`src/rtl/nibble_acc_pkg.sv`:
```
// Shared definitions for the nibble accumulator control stage: operand width,
// command op codes and the controller state encoding.
package nibble_acc_pkg;

    localparam int unsigned NIBBLE_W = 4;

    // Command op codes carried on in_op
    localparam logic [1:0] OP_LOAD  = 2'b00;
    localparam logic [1:0] OP_ADD   = 2'b01;
    localparam logic [1:0] OP_CLEAR = 2'b10;
    localparam logic [1:0] OP_SUB   = 2'b11;

    typedef enum logic [1:0] {
        ST_IDLE,
        ST_SETTLE,
        ST_CAPTURE
    } state_e;

endpackage

```
`src/rtl/settle_timer.sv`:
```
// Loadable down-counter with a done flag. Used to hold off a capture while a
// multi-cycle combinational path (e.g. a ripple-carry chain) settles.
module settle_timer #(
    parameter int unsigned CNT_W = 4
) (
    input  logic             clk_i,
    input  logic             rst_i,
    input  logic             load_i,
    input  logic [CNT_W-1:0] load_val_i,
    input  logic             en_i,
    output logic             done_o
);

    logic [CNT_W-1:0] cnt_q, cnt_d;

    // Load has priority; otherwise count down and stop at zero.
    always_comb begin
        cnt_d = cnt_q;
        if (load_i) begin
            cnt_d = load_val_i;
        end else if (en_i && (cnt_q != '0)) begin
            cnt_d = cnt_q - 1'b1;
        end
    end

    // Counter register, cleared asynchronously.
    always_ff @(posedge clk_i or posedge rst_i) begin
        if (rst_i) begin
            cnt_q <= '0;
        end else begin
            cnt_q <= cnt_d;
        end
    end

    assign done_o = (cnt_q == '0);

endmodule

```
`src/rtl/nibble_accumulator_ctrl.sv`:
```
// Control stage around an external 4-bit ripple-carry adder. Accepts nibble
// commands over valid/ready, drives the adder operands, waits SETTLE_CYCLES for
// the chain to settle, then captures sum/carry into the accumulator.
// Optional feature macro: ACC_SUBTRACT_EN (op 11 becomes SUB; otherwise no-op).
module nibble_accumulator_ctrl
    import nibble_acc_pkg::*;
#(
    parameter int unsigned         SETTLE_CYCLES = 2,
    parameter logic [NIBBLE_W-1:0] ACC_RESET_VAL = 4'h0
) (
    input  logic                CLK,
    input  logic                RST,
    input  logic                in_valid,
    output logic                in_ready,
    input  logic [1:0]          in_op,
    input  logic [NIBBLE_W-1:0] in_data,
    output logic [NIBBLE_W-1:0] add_a,
    output logic [NIBBLE_W-1:0] add_b,
    output logic                add_cin,
    input  logic [NIBBLE_W-1:0] add_s,
    input  logic                add_cout,
    output logic [NIBBLE_W-1:0] acc,
    output logic                carry,
    output logic                ovf,
    output logic                res_valid,
    output logic                busy
);

    if ((SETTLE_CYCLES == 0) || (SETTLE_CYCLES > 15)) begin : g_settle_range_check
        $error("nibble_accumulator_ctrl: SETTLE_CYCLES must be in 1..15");
    end

    localparam logic [NIBBLE_W-1:0] SETTLE_LOAD = NIBBLE_W'(SETTLE_CYCLES - 1);

    state_e              state_q, state_d;
    logic [NIBBLE_W-1:0] acc_q, acc_d;
    logic [NIBBLE_W-1:0] add_a_q, add_a_d;
    logic [NIBBLE_W-1:0] add_b_q, add_b_d;
    logic                add_cin_q, add_cin_d;
    logic                carry_q, carry_d;
    logic                ovf_q, ovf_d;
    logic                res_valid_q, res_valid_d;
    logic                tmr_load, tmr_en, tmr_done;
    logic                accept;

    assign in_ready = (state_q == ST_IDLE) && !RST;
    assign accept   = in_valid && in_ready;

    settle_timer #(
        .CNT_W (NIBBLE_W)
    ) u_settle_timer (
        .clk_i      (CLK),
        .rst_i      (RST),
        .load_i     (tmr_load),
        .load_val_i (SETTLE_LOAD),
        .en_i       (tmr_en),
        .done_o     (tmr_done)
    );

    // Next-state, operand and result logic.
    always_comb begin
        state_d     = state_q;
        acc_d       = acc_q;
        add_a_d     = add_a_q;
        add_b_d     = add_b_q;
        add_cin_d   = add_cin_q;
        carry_d     = carry_q;
        ovf_d       = ovf_q;
        res_valid_d = 1'b0;
        tmr_load    = 1'b0;
        tmr_en      = 1'b0;
        unique case (state_q)
            ST_IDLE: begin
                if (accept) begin
                    unique case (in_op)
                        OP_LOAD: begin
                            acc_d       = in_data;
                            carry_d     = 1'b0;
                            ovf_d       = 1'b0;
                            res_valid_d = 1'b1;
                        end
                        OP_CLEAR: begin
                            acc_d       = ACC_RESET_VAL;
                            carry_d     = 1'b0;
                            ovf_d       = 1'b0;
                            res_valid_d = 1'b1;
                        end
                        OP_ADD: begin
                            add_a_d   = acc_q;
                            add_b_d   = in_data;
                            add_cin_d = 1'b0;
                            tmr_load  = 1'b1;
                            state_d   = ST_SETTLE;
                        end
                        default: begin
`ifdef ACC_SUBTRACT_EN
                            // Two's-complement subtract through the same adder.
                            add_a_d   = acc_q;
                            add_b_d   = ~in_data;
                            add_cin_d = 1'b1;
                            tmr_load  = 1'b1;
                            state_d   = ST_SETTLE;
`else
                            // Accepted no-op: only acknowledge.
                            res_valid_d = 1'b1;
`endif
                        end
                    endcase
                end
            end
            ST_SETTLE: begin
                tmr_en = 1'b1;
                if (tmr_done) begin
                    state_d = ST_CAPTURE;
                end
            end
            ST_CAPTURE: begin
                acc_d       = add_s;
                carry_d     = add_cout;
`ifdef ACC_SUBTRACT_EN
                // cin=1 marks a subtract, where a missing carry means borrow.
                ovf_d       = ovf_q | (add_cin_q ? ~add_cout : add_cout);
`else
                ovf_d       = ovf_q | add_cout;
`endif
                res_valid_d = 1'b1;
                state_d     = ST_IDLE;
            end
            default: begin
                state_d = ST_IDLE;
            end
        endcase
    end

    // State and datapath registers; reset aborts any operation in flight.
    always_ff @(posedge CLK or posedge RST) begin
        if (RST) begin
            state_q     <= ST_IDLE;
            acc_q       <= ACC_RESET_VAL;
            add_a_q     <= '0;
            add_b_q     <= '0;
            add_cin_q   <= 1'b0;
            carry_q     <= 1'b0;
            ovf_q       <= 1'b0;
            res_valid_q <= 1'b0;
        end else begin
            state_q     <= state_d;
            acc_q       <= acc_d;
            add_a_q     <= add_a_d;
            add_b_q     <= add_b_d;
            add_cin_q   <= add_cin_d;
            carry_q     <= carry_d;
            ovf_q       <= ovf_d;
            res_valid_q <= res_valid_d;
        end
    end

    assign add_a     = add_a_q;
    assign add_b     = add_b_q;
    assign add_cin   = add_cin_q;
    assign acc       = acc_q;
    assign carry     = carry_q;
    assign ovf       = ovf_q;
    assign res_valid = res_valid_q;
    assign busy      = (state_q != ST_IDLE);

endmodule

```
`config.mk`:
```
export PLATFORM = asap7
export DESIGN_NAME = nibble_accumulator_ctrl
export DESIGN_NICKNAME = d
export VERILOG_FILES = /design/src/rtl/nibble_acc_pkg.sv /design/src/rtl/settle_timer.sv /design/src/rtl/nibble_accumulator_ctrl.sv
export SDC_FILE = /design/constraint.sdc
export NUM_CORES = 1
export LEC_CHECK = 0
export BUFFER_PORTS_ARGS = -buffer_cell BUFx2_ASAP7_75t_R
export CAP_MARGIN = 20
export CORE_AREA = 1 1 6.7 6.9
export CORNER = BC
export DETAILED_ROUTE_END_ITERATION = 12
export DIE_AREA = 0 0 7.7 7.9
export PLACE_DENSITY_LB_ADDON = 0.05
export SLEW_MARGIN = 20
export SYNTH_ARGS = -nofsm -noshare
export SYNTH_HDL_FRONTEND = slang
export SYNTH_HIERARCHICAL = 1
export SYNTH_MINIMUM_KEEP_SIZE = 0
export SYNTH_SLANG_ARGS = --single-unit
```
`constraint.sdc`:
```
# times in ps, capacitances in fF
create_clock -name CLK -period 240 [get_ports CLK]
set_input_delay 0 -clock CLK [delete_from_list [all_inputs] [get_ports CLK]]
set_output_delay 0 -clock CLK [all_outputs]
set_load 2 [all_outputs]
```
==> metrics.md, run 1 <==
| Metric | Value |
|---|---|
| Top-area cell type share of the netlist area | `48.53%` |
| Register-to-Register Path Depth | `6` |
| Synthesized area per cell | `0.1426 sq um` |
| Via count | `1299` |
| Die X-Extent | `7.700 microns` |
| H-tree depth | `1` |
| Max Freq | `4987 MHz` |
| Warnings, synthesis | `33` |
| Hold Startpoint | `in_data[0]` |
| RSZ-0062 raised after global routing | `false` |
| Mapped cell area | `16.40 sq um` |
| Internal reg-to-reg setup slack | `39 ps` |
| Place WS | `45.39 ps` |
| Clock share of power | `12.3%` |
| N_diodes | `0` |
| Comb pwr share | `50.2%` |
| Starting Density | `51.02%` |
| # hold bufs at CTS | `33` |
| Nets@finish | `219` |
| Setup_tns | `0 ps` |
| Max cap viols | `0` |
| Row count | `21` |
| Via density | `5.280` |
| Layout area overhead | `43.65%` |
| Cts repair resizes | `0` |
| Area of the core | `32.15 sq um` |
| Top cells by area, synth | `DFFASRHQNx1 (49%), OA21x2 (8.1%), INVx1 (6.7%)` |
| Num ports | `32` |
| Dpl hpwl | `238.4 microns` |
| Final setup fails | `0` |
| Prevailing post-synth register cell | `DFFASRHQNx1` |
| Post-CTS Setup Bufs | `0` |
| Worst r2r src | `state_q[1]` |
| IO Port Bufs | `30` |
| Worst-path clk slew | `27 ps` |
| Leakage | `0.01126 uW` |
| DIE HEIGHT | `7.900 microns` |
| Largest area contributor in the netlist | `DFFASRHQNx1` |
| Largest net degree at the start of global routing | `18` |
| Number of synthesized register bits | `21` |
| Hold Crit Depth | `4` |
| Maximum VDD drop | `0.01503 V` |
| Hold Crit Endpoint | `add_b[0]` |
| Top post-synthesis cells by count | `INVx1 (25), DFFASRHQNx1 (21), OA21x2 (13)` |
| Crit Path Max Fanout | `16` |
| Worst EP required | `272 ps` |
| Seq/Total Area, Yosys | `48.53%` |
| Least-Margin Pin Slew | `109.2 ps` |
| Final period utilization | `83.56%` |
| Worst skew pair latency | `34 ps` |
| CP Launch Type | `register` |
| Internal power | `446.9 uW` |
| R2R Path End | `u_settle_timer/cnt_q[0]` |
| Psw | `257.2 uW` |
| Slew Viols, Final | `0` |
| Antenna-violating nets left | `0` |
| Status | `finished, final reports clean` |
| Worst hold slack | `1.693 ps` |
| Crit end category | `register` |
| Sequential Power Share | `37.5%` |
| HP Class | `in -> reg` |
| # clock sinks | `21` |
| First-pass GRT wire length | `564 microns` |
| GPL Wtd Cong | `0.4725` |
| Setup CP Type | `reg -> reg` |
| Hold Fails Final Rpt | `0` |
| Mapped Cells | `115` |
| Starting DRT DRC Count | `9` |
| Routed WL per cell | `1.329 microns` |
| Synth unique cells | `26` |
| Post-route setup slack | `39.47 ps` |
| Clock skew | `2.686 ps` |
| Crit path DAT | `232 ps` |
| CTS tree | `built` |
| Min Clock Period, post-route | `200.5 ps` |
| CTS Buf Count | `3` |
| Net Sw Frac | `36.53%` |
| # DRC | `0` |
| Post-Route WL | `327 microns` |
| Die area | `60.83 sq um` |
| Router iterations before antenna repair | `2` |
| Critical Path Start | `state_q[1]` |
| Post-synth ARST share | `100.0%` |
| Total global routing overflow | `0` |
| Most frequent cell after synthesis | `INVx1` |
| Placed insts | `209` |
| Root Driver | `BUFx2` |
| Share of cells above drive strength 1 | `50.49%` |
| Tot GR Track Use | `7.275%` |
| Slew margin rel. | `65.87%` |
| Vias in the first global route | `1308` |
| Clock Path Buffers | `2` |
| Finished Layout Cells | `246` |
| Pwr/cell area | `29890 nW/um^2` |
==> registers in the layout (all words and copies together) (netlist names) <==
name                  count
acc                       4
add_a                     4
add_b                     4
carry                     1
ovf                       1
res_valid                 1
state_q                   2
u_settle_timer/cnt_q      4
==> worst max-delay path by stage <==
stage,endpoint,slack (ps),cells past startpoint
2_1_floorplan,u_settle_timer/cnt_q[0],30,8
3_3_place_gp,u_settle_timer/cnt_q[0],49,6
3_5_place_dp,u_settle_timer/cnt_q[0],45,6
4_1_cts,u_settle_timer/cnt_q[0],42,6
5_1_grt,u_settle_timer/cnt_q[0],36,6
6_report,u_settle_timer/cnt_q[0],39,6
==> cell type report <==
cell class / instances / area (sq um)
multi-input combinational: 61 / 6.765
tie: 26 / 1.137
tap: 42 / 1.225
sequential: 21 / 7.961
clock buffer: 4 / 0.4520
fill: 184 / 8.588
inverter: 27 / 1.254
timing repair buffer: 65 / 4.768
==> kinds of logic after synthesis <==
logic type / share of synthesized area (%)
AOI/OAI and AO/OA: 25.42
buffers and inverters: 9.422
DFF: 48.53
other: 0.8000
and+or+nand+nor: 15.82
==> layout by cell type (no fill, tap or decap) <==
| cell type | Yosys | layout |
|---|---|---|
| AND2x2 | 2 | 2 |
| OR3x1 | 1 | 1 |
| NOR2x1 | 5 | 5 |
| BUFx12 | 0 | 1 |
| BUFx2 | 2 | 66 |
| INVx5 | 1 | 1 |
| BUFx3 | 0 | 2 |
| AOI22x1 | 5 | 5 |
| DFFASRHQNx1 | 21 | 21 |
| OA21x2 | 13 | 13 |
| AO222x2 | 1 | 1 |
| OR5x1 | 1 | 1 |
| AND3x1 | 4 | 4 |
| AO21x1 | 3 | 3 |
| AOI211x1 | 1 | 1 |
| AOI21x1 | 5 | 5 |
| TIELOx1 | 1 | 4 |
| OA31x2 | 3 | 3 |
| OAI21x1 | 1 | 1 |
| AND4x2 | 2 | 2 |
| NAND2x1 | 2 | 2 |
| INVx2 | 1 | 1 |
| OR2x2 | 10 | 10 |
| INVx1 | 25 | 25 |
| NAND2x2 | 1 | 1 |
| OAI22x1 | 1 | 1 |
| TIEHIx1 | 2 | 22 |
==> power by group through the flow <==
stage	sequential [uW]	clock, uW	combinational, uW
2_1_floorplan	262	0	237
3_3_place_gp	267	0	317
3_5_place_dp	269	0	321
4_1_cts	264	88.0	356
5_1_grt	268	91.7	372
6_report	264	86.6	354
==> critical path, cell delays in order (launching register included) <==
cell and delay, ps:
DFFASRHQNx1 63, NAND2x2 12, OR5x1 45, INVx5 18, INVx1 13, AND3x1 14
AO222x2 29
==> metal layers <==
layer | vias to the layer above | wire length, microns | share of wire (%) | GRT usage (%)
M5 | 0 | 21 | 6.4 | 3.032
M7 | - | 0 | 0 | 0
M1 | 521 | - | - | -
M4 | 22 | 23 | 7.0 | 1.777
M6 | 0 | 0 | 0 | 0
M2 | 690 | 112 | 34 | 14.60
M3 | 66 | 170 | 52 | 15.93
==> metrics by stage <==
stage	utilization [%]	area [sq um]	total power (uW)
final	73.29	23.56	704.2
after global routing	73.29	23.56	731.5
after CTS	73.29	23.56	707.8
after detailed placement	64.40	20.70	589.0
after global placement	64.40	20.70	584.2
after floorplan	-	17.41	499.7
(Power assumes the default switching activity.)
==> inputs of run 2 (changes only) <==
CORE_AREA = 1 1 7 7.2   (was 1 1 6.7 6.9)
DIE_AREA = 0 0 8 8.2   (was 0 0 7.7 7.9)
clock period = 180 ps   (was 240 ps; I/O delays follow)
==> run 2 against run 1 <==
Net effect: flip-flop and latch count did not move; utilization fell by 5.8 points; global-route usage fell by 0.60 points; die area rose by 7.8%; sequential share of layout area fell by 0.37 points; wire length rose by 4.3%; critical endpoint is now acc[1]; design area rose by 1.1%; count of clock-buffer cells in the layout did not move; clock skew rose by 0.45 ps; non-clock buffer count rose by 3; largest power group unchanged.
==> metrics.md, run 2 (same netlist as run 1, synthesis figures left out) <==
| Metric | Value |
|---|---|
| Least-Margin Pin Slew | `110.2 ps (+0.9243 ps)` |
| Row count | `22 (+4.8%)` |
| Place WS | `11.00 ps (-34.39 ps)` |
| HP Class | `in -> reg` |
| Routed WL per cell | `1.359 microns (+2.2%)` |
| Share of cells above drive strength 1 | `52.17% (+1.7 points)` |
| Max Freq | `5714 MHz (+15%)` |
| N_diodes | `0 (unchanged)` |
| CTS Buf Count | `3 (unchanged)` |
| Setup CP Type | `reg -> reg` |
| Via count | `1350 (+3.9%)` |
| Pwr/cell area | `39100 nW/um^2 (+31%)` |
| Die X-Extent | `8 microns (+3.9%)` |
| Clock Path Buffers | `2 (unchanged)` |
| Post-Route WL | `341 microns (+4.3%)` |
| Starting Density | `46.49% (-4.5 points)` |
| M4 usage in global routing | `0.6143% (-1.2 points)` |
| Worst-path clk slew | `26 ps (about the same)` |
| Clock skew | `3.138 ps (+0.4519 ps)` |
| Sequential Area | `7.961 sq um (unchanged)` |
| Die area | `65.60 sq um (+7.8%)` |
| Maximum VDD drop | `0.009465 V (-37%)` |
| Worst EP required | `202 ps (-70 ps)` |
| # clock sinks | `21 (unchanged)` |
| Filler cells | `195 (+6.0%)` |
| Worst skew pair latency | `35 ps (about the same)` |
| Final setup fails | `0 (unchanged)` |
| Area taken by multi-input logic gates | `6.765 sq um (unchanged)` |
| Max cap viols | `0 (unchanged)` |
| Dpl hpwl | `253.8 microns (+6.5%)` |
| CTS tree | `built` |
| RSZ-0062 raised after global routing | `false` |
| Starting DRT DRC Count | `7 (-2)` |
| Layout area overhead | `45.25%` |
| Router iterations before antenna repair | `2 (unchanged)` |
| Nets@finish | `222 (+1.4%)` |
| # DRC | `0 (unchanged)` |
| GRT busiest layer | `M3` |
| Antenna-violating nets left | `0 (unchanged)` |
| Crit end category | `register` |
| Setup_tns | `0 ps (unchanged)` |
| First-pass GRT wire length | `568 microns (+0.71%)` |
| GPL Wtd Cong | `0.4795 (+1.5%)` |
| Crit Path Max Fanout | `6 (-10)` |
| Slew Viols, Final | `0 (unchanged)` |
| H-tree depth | `1 (unchanged)` |
| Commonest non-fill, non-tap cell in the layout | `BUFx2` |
| Status | `finished, final reports clean` |
| Post-route setup slack | `4.990 ps (-34.48 ps)` |
| Crit path DAT | `197 ps (-35 ps)` |
| Largest net degree at the start of global routing | `18 (unchanged)` |
| Min Clock Period, post-route | `175.0 ps (-25.52 ps)` |
| DIE HEIGHT | `8.200 microns (+3.8%)` |
| Tot GR Track Use | `6.679% (-0.60 points)` |
| Most frequent cells in the layout | `BUFx2 (65), INVx1 (23), TIEHIx1 (22)` |
| Slew margin rel. | `65.58% (-0.29 points)` |
| Via density | `5.378 (+1.9%)` |
| M2 usage | `12.63% (-2.0 points)` |
| Root Driver | `BUFx2` |
| Vias in the first global route | `1358 (+3.8%)` |
| CP Launch Type | `register` |
| Total global routing overflow | `0 (unchanged)` |
| Leakage | `0.01156 uW (+2.7%)` |
| Num ports | `32 (unchanged)` |
| M3 global-route usage | `15.35% (-0.58 points)` |
| Area of the core | `35.28 sq um (+9.8%)` |
| Hold Fails Final Rpt | `0 (unchanged)` |
| IO Port Bufs | `30 (unchanged)` |
| Final period utilization | `97.23% (+14 points)` |
run 2: changes by cell type in the layout (fill, tap and decap cells not counted), sizes merged:
| cell | before | now |
|---|---|---|
| BUF | 69 | 72 |
run 2: area by class of cell:
class / count / area share (%)
Sequential cell: 21 / 33.41
Multi-Input combinational cell: 61 / 28.40
Timing Repair Buffer: 68 / 21.24
Inverter: 27 / 5.569
Tap cell: 44 / 5.386
Tie cell: 26 / 4.774
Clock buffer: 4 / 1.224
run 2: power breakdown:
group / switching, uW / leakage (uW) / internal (uW) / total (uW)
sequential: 59.6 / 0.00245 / 288 / 348
clock: 52.9 / 0.000174 / 29.8 / 82.7
combinational: 235 / 0.00894 / 265 / 501
total: 348 / 0.0116 / 584 / 932
run 2: path summary, 6_finish.rpt:
check                                start                 endpoint  slack [ps]  cells after the start
worst min register to register       carry                    carry          39                      1
min in group asynchronous              RST  u_settle_timer/cnt_q[0]           4                      5
worst min-delay path              add_cout                      ovf           1                      4
worst max register to register  state_q[1]                   acc[1]           5                      7
worst max-delay path            state_q[1]                   acc[1]           5                      7
max in group asynchronous              RST                 add_a[0]         152                      3
run 2: metrics by stage:
step,power [uW],instance area [sq um],hold slack (ps),util [%],cells
finish,931.6,23.82,1.187,67.52,251
global route,964.7,23.82,0.3217,67.52,251
CTS,934.7,23.82,0.02548,67.52,251
detailed placement,814.4,21.27,15.88,60.29,216
global placement,808.9,21.27,15.92,60.29,216
floorplan,671.1,17.67,-4.738,-,138
run 2: what timing repair did:
item                                   4_1_cts  5_1_grt
endpoints found under the hold margin       32        0
setup buffers                                0        0
gates resized for setup                      0        0
hold buffers                                31        0
run 2: worst max-delay path, stage by stage (launching register included):
cell	delay, ps
DFFASRHQNx1	53
BUFx3	22
INVx1	10
AND2x2	26
AOI22x1	10
BUFx2	16
AOI21x1	8
BUFx2	14
run 2: layer usage:
metal / part of all wire, % / wire, microns / up-vias
M1: - / - / 527
M4: 5.3 / 18 / 25
M2: 33 / 114 / 725
M5: 7.0 / 24 / 0
M6: 0 / 0 / 0
M7: 0 / 0 / -
M3: 54 / 183 / 73
==> inputs of run 3 (changes only) <==
CELL_PAD_IN_SITES_DETAIL_PLACEMENT = 1   (was unset)
CELL_PAD_IN_SITES_GLOBAL_PLACEMENT = 2   (was unset)
CORE_AREA = 1 1 8.4 8.6   (was 1 1 7 7.2)
DIE_AREA = 0 0 9.4 9.6   (was 0 0 8 8.2)
==> run 3 against run 2 <==
Net effect: count of clock-buffer cells in the layout stayed put; clock skew is 0.41 ps lower; wire length up 7.9%; register-to-register slack hardly changed; design area increased by 2.2%; flip-flop and latch count is the same; critical path depth unchanged; global-route usage decreased by 1.2 points; non-clock buffer count grew 3; sequential share of layout area is 0.72 points lower; worst hold slack better by 0.16 ps; via count fell by 0.37%; critical endpoint is now acc[2]; largest power group unchanged.
==> metrics.md, run 3 (same netlist as run 1, synthesis figures left out) <==
| Metric | Value |
|---|---|
| DIE HEIGHT | `9.600 microns (+17%)` |
| Nets@finish | `225 (+1.4%)` |
| Share of cells above drive strength 1 | `52.86% (+0.68 points)` |
| Starting DRT DRC Count | `15 (+8)` |
| Setup CP Type | `reg -> reg` |
| Critical Path Start | `state_q[1]` |
| First-pass GRT wire length | `610 microns (+7.4%)` |
| Crit end category | `register` |
| Num ports | `32 (unchanged)` |
| Dpl hpwl | `286.3 microns (+13%)` |
| Via density | `5.095 (-5.3%)` |
| WP depth | `7 (unchanged)` |
| Worst EP required | `203 ps (about the same)` |
| Antenna-violating nets left | `0 (unchanged)` |
| Register-to-Register Path Depth | `7 (unchanged)` |
| IO Port Bufs | `30 (unchanged)` |
| H-tree depth | `1 (unchanged)` |
| Commonest non-fill, non-tap cell in the layout | `BUFx2` |
| Largest net degree at the start of global routing | `18 (unchanged)` |
| Hold Fails Final Rpt | `0 (unchanged)` |
| HP Class | `in -> reg` |
| Crit path top cell by count | `BUFx2` |
| Least-Margin Pin Slew | `107.3 ps (-2.858 ps)` |
| Worst-path clk slew | `27 ps (about the same)` |
| RSZ-0062 raised after global routing | `false` |
| Slowest CP cell | `DFFASRHQNx1` |
| CP peak stage delay | `54 ps (about the same)` |
| Min Clock Period, post-route | `174.9 ps (-0.1134 ps)` |
| Row count | `27 (+23%)` |
| Status | `finished, final reports clean` |
| Pwr/cell area | `38560 nW/um^2 (-1.4%)` |
| Root Driver | `BUFx2` |
| Maximum VDD drop | `0.005597 V (-41%)` |
| Max cap viols | `0 (unchanged)` |
| Slew Viols, Final | `0 (unchanged)` |
| Clock skew | `2.725 ps (-0.4128 ps)` |
| Finished Layout Cells | `264 (+5.2%)` |
| Layout area overhead | `48.45%` |
| Die area | `90.24 sq um (+38%)` |
| GPL Wtd Cong | `0.5267 (+9.8%)` |
| Placed insts | `227 (+5.1%)` |
| Cts repair resizes | `0 (unchanged)` |
| Most frequent cells in the layout | `BUFx2 (67), INVx1 (23), TIEHIx1 (22)` |
| Slew margin rel. | `66.47% (+0.89 points)` |
| Largest delay share family, worst path | `buffers and inverters` |
| Final period utilization | `97.16% (about the same)` |
| # clock sinks | `21 (unchanged)` |
| CP Cell Sequence | `BUFx3, INVx1, AND2x2, AOI22x1, BUFx2, AOI21x1, BUFx2` |
| R2R Path End | `acc[2]` |
| Max Freq | `5718 MHz (about the same)` |
| Final setup fails | `0 (unchanged)` |
| Routed WL per cell | `1.394 microns (+2.6%)` |
| CP bufs+invs | `4 (unchanged)` |
| Worst r2r src | `state_q[1]` |
| # DRC | `0 (unchanged)` |
| Vias in the first global route | `1415 (+4.2%)` |
| Crit path DAT | `198 ps (about the same)` |
| CTS Buf Count | `3 (unchanged)` |
| Worst skew pair latency | `35 ps (about the same)` |
| Tot GR Track Use | `5.461% (-1.2 points)` |
| Post-Route WL | `368 microns (+7.9%)` |
| Crit Path Max Fanout | `6 (unchanged)` |
| Total global routing overflow | `0 (unchanged)` |
| Leakage | `0.01182 uW (+2.2%)` |
| Internal reg-to-reg setup slack | `5 ps (about the same)` |
| Router iterations before antenna repair | `3 (+1)` |
| Clock Path Buffers | `2 (unchanged)` |
| Via count | `1345 (-0.37%)` |
| Area of the core | `53.54 sq um (+52%)` |
| Worst Setup EP | `acc[2]` |
| CP Launch Type | `register` |
| Worst hold slack | `1.344 ps (+0.1572 ps)` |
| CTS tree | `built` |
| N_diodes | `0 (unchanged)` |
| Die X-Extent | `9.400 microns (+18%)` |
| Starting Density | `30.64% (-16 points)` |
[run 3: changes by cell type in the layout (fill, tap and decap cells not counted), sizes merged]
| cell | previous run | this run |
|---|---|---|
| BUF | 72 | 75 |
[run 3: how the worst min path moves through the flow]
stage	slack, ps	startpoint	cells after the start	to
6_report	1	in_data[0]	4	add_b[0]
2_1_floorplan	-5	RST	1	u_settle_timer/cnt_q[0]
4_1_cts	0.7	in_data[2]	4	add_b[2]
3_3_place_gp	16	add_s[2]	3	acc[2]
3_5_place_dp	16	add_s[3]	3	acc[3]
5_1_grt	0.2	in_data[0]	4	add_b[0]
[run 3: power by group]
group	total, uW	internal (uW)	switching [uW]	leakage (uW)
clock	84.5	29.8	54.6	0.000174
sequential	349	288	60.3	0.00245
combinational	506	269	236	0.00920
total	939	588	351	0.0118
[run 3: metal layers]
layer  up-vias  routed length, microns  global-route usage (%)
M2         741                     131                   10.28
M3          46                     193                   11.80
M1         533                       -                       -
M7           -                       0                       0
M4          25                      20                   1.688
M6           0                       0                       0
M5           0                      23                   2.824
[run 3: worst register-to-register path, stage by stage (launching register included)]
cell,delay (ps)
DFFASRHQNx1,54
BUFx3,22
INVx1,11
AND2x2,26
AOI22x1,11
BUFx2,16
AOI21x1,8
BUFx2,14
[run 3: final cells by class]
type	instances	area (sq um)
clock buffers	4	0.2916
well taps	54	1.575
repair buffers	71	5.293
multi-input cells	61	6.765
fillers	396	29.19
flip-flops and latches	21	7.961
inverters	27	1.327
tie cells	26	1.137
[run 3: metrics by stage]
step | setup TNS (ps) | total power [uW] | setup WS, ps | area, sq um | utilization (%)
after detailed placement | 0 | 819.9 | 9.951 | 21.65 | 40.44
after global placement | 0 | 812.1 | 14.83 | 21.65 | 40.44
after floorplan | -26.39 | 671.1 | -13.20 | 17.67 | -
final | 0 | 938.8 | 5.103 | 24.35 | 45.48
after CTS | 0 | 948.0 | 5.835 | 24.35 | 45.48
after global routing | 0 | 976.8 | 1.431 | 24.35 | 45.48
[run 3: timing repair]
| item | CTS | global route |
|---|---|---|
| endpoints found under the hold margin | 32 | 0 |
| setup buffers | 0 | 0 |
| hold buffers | 33 | 0 |
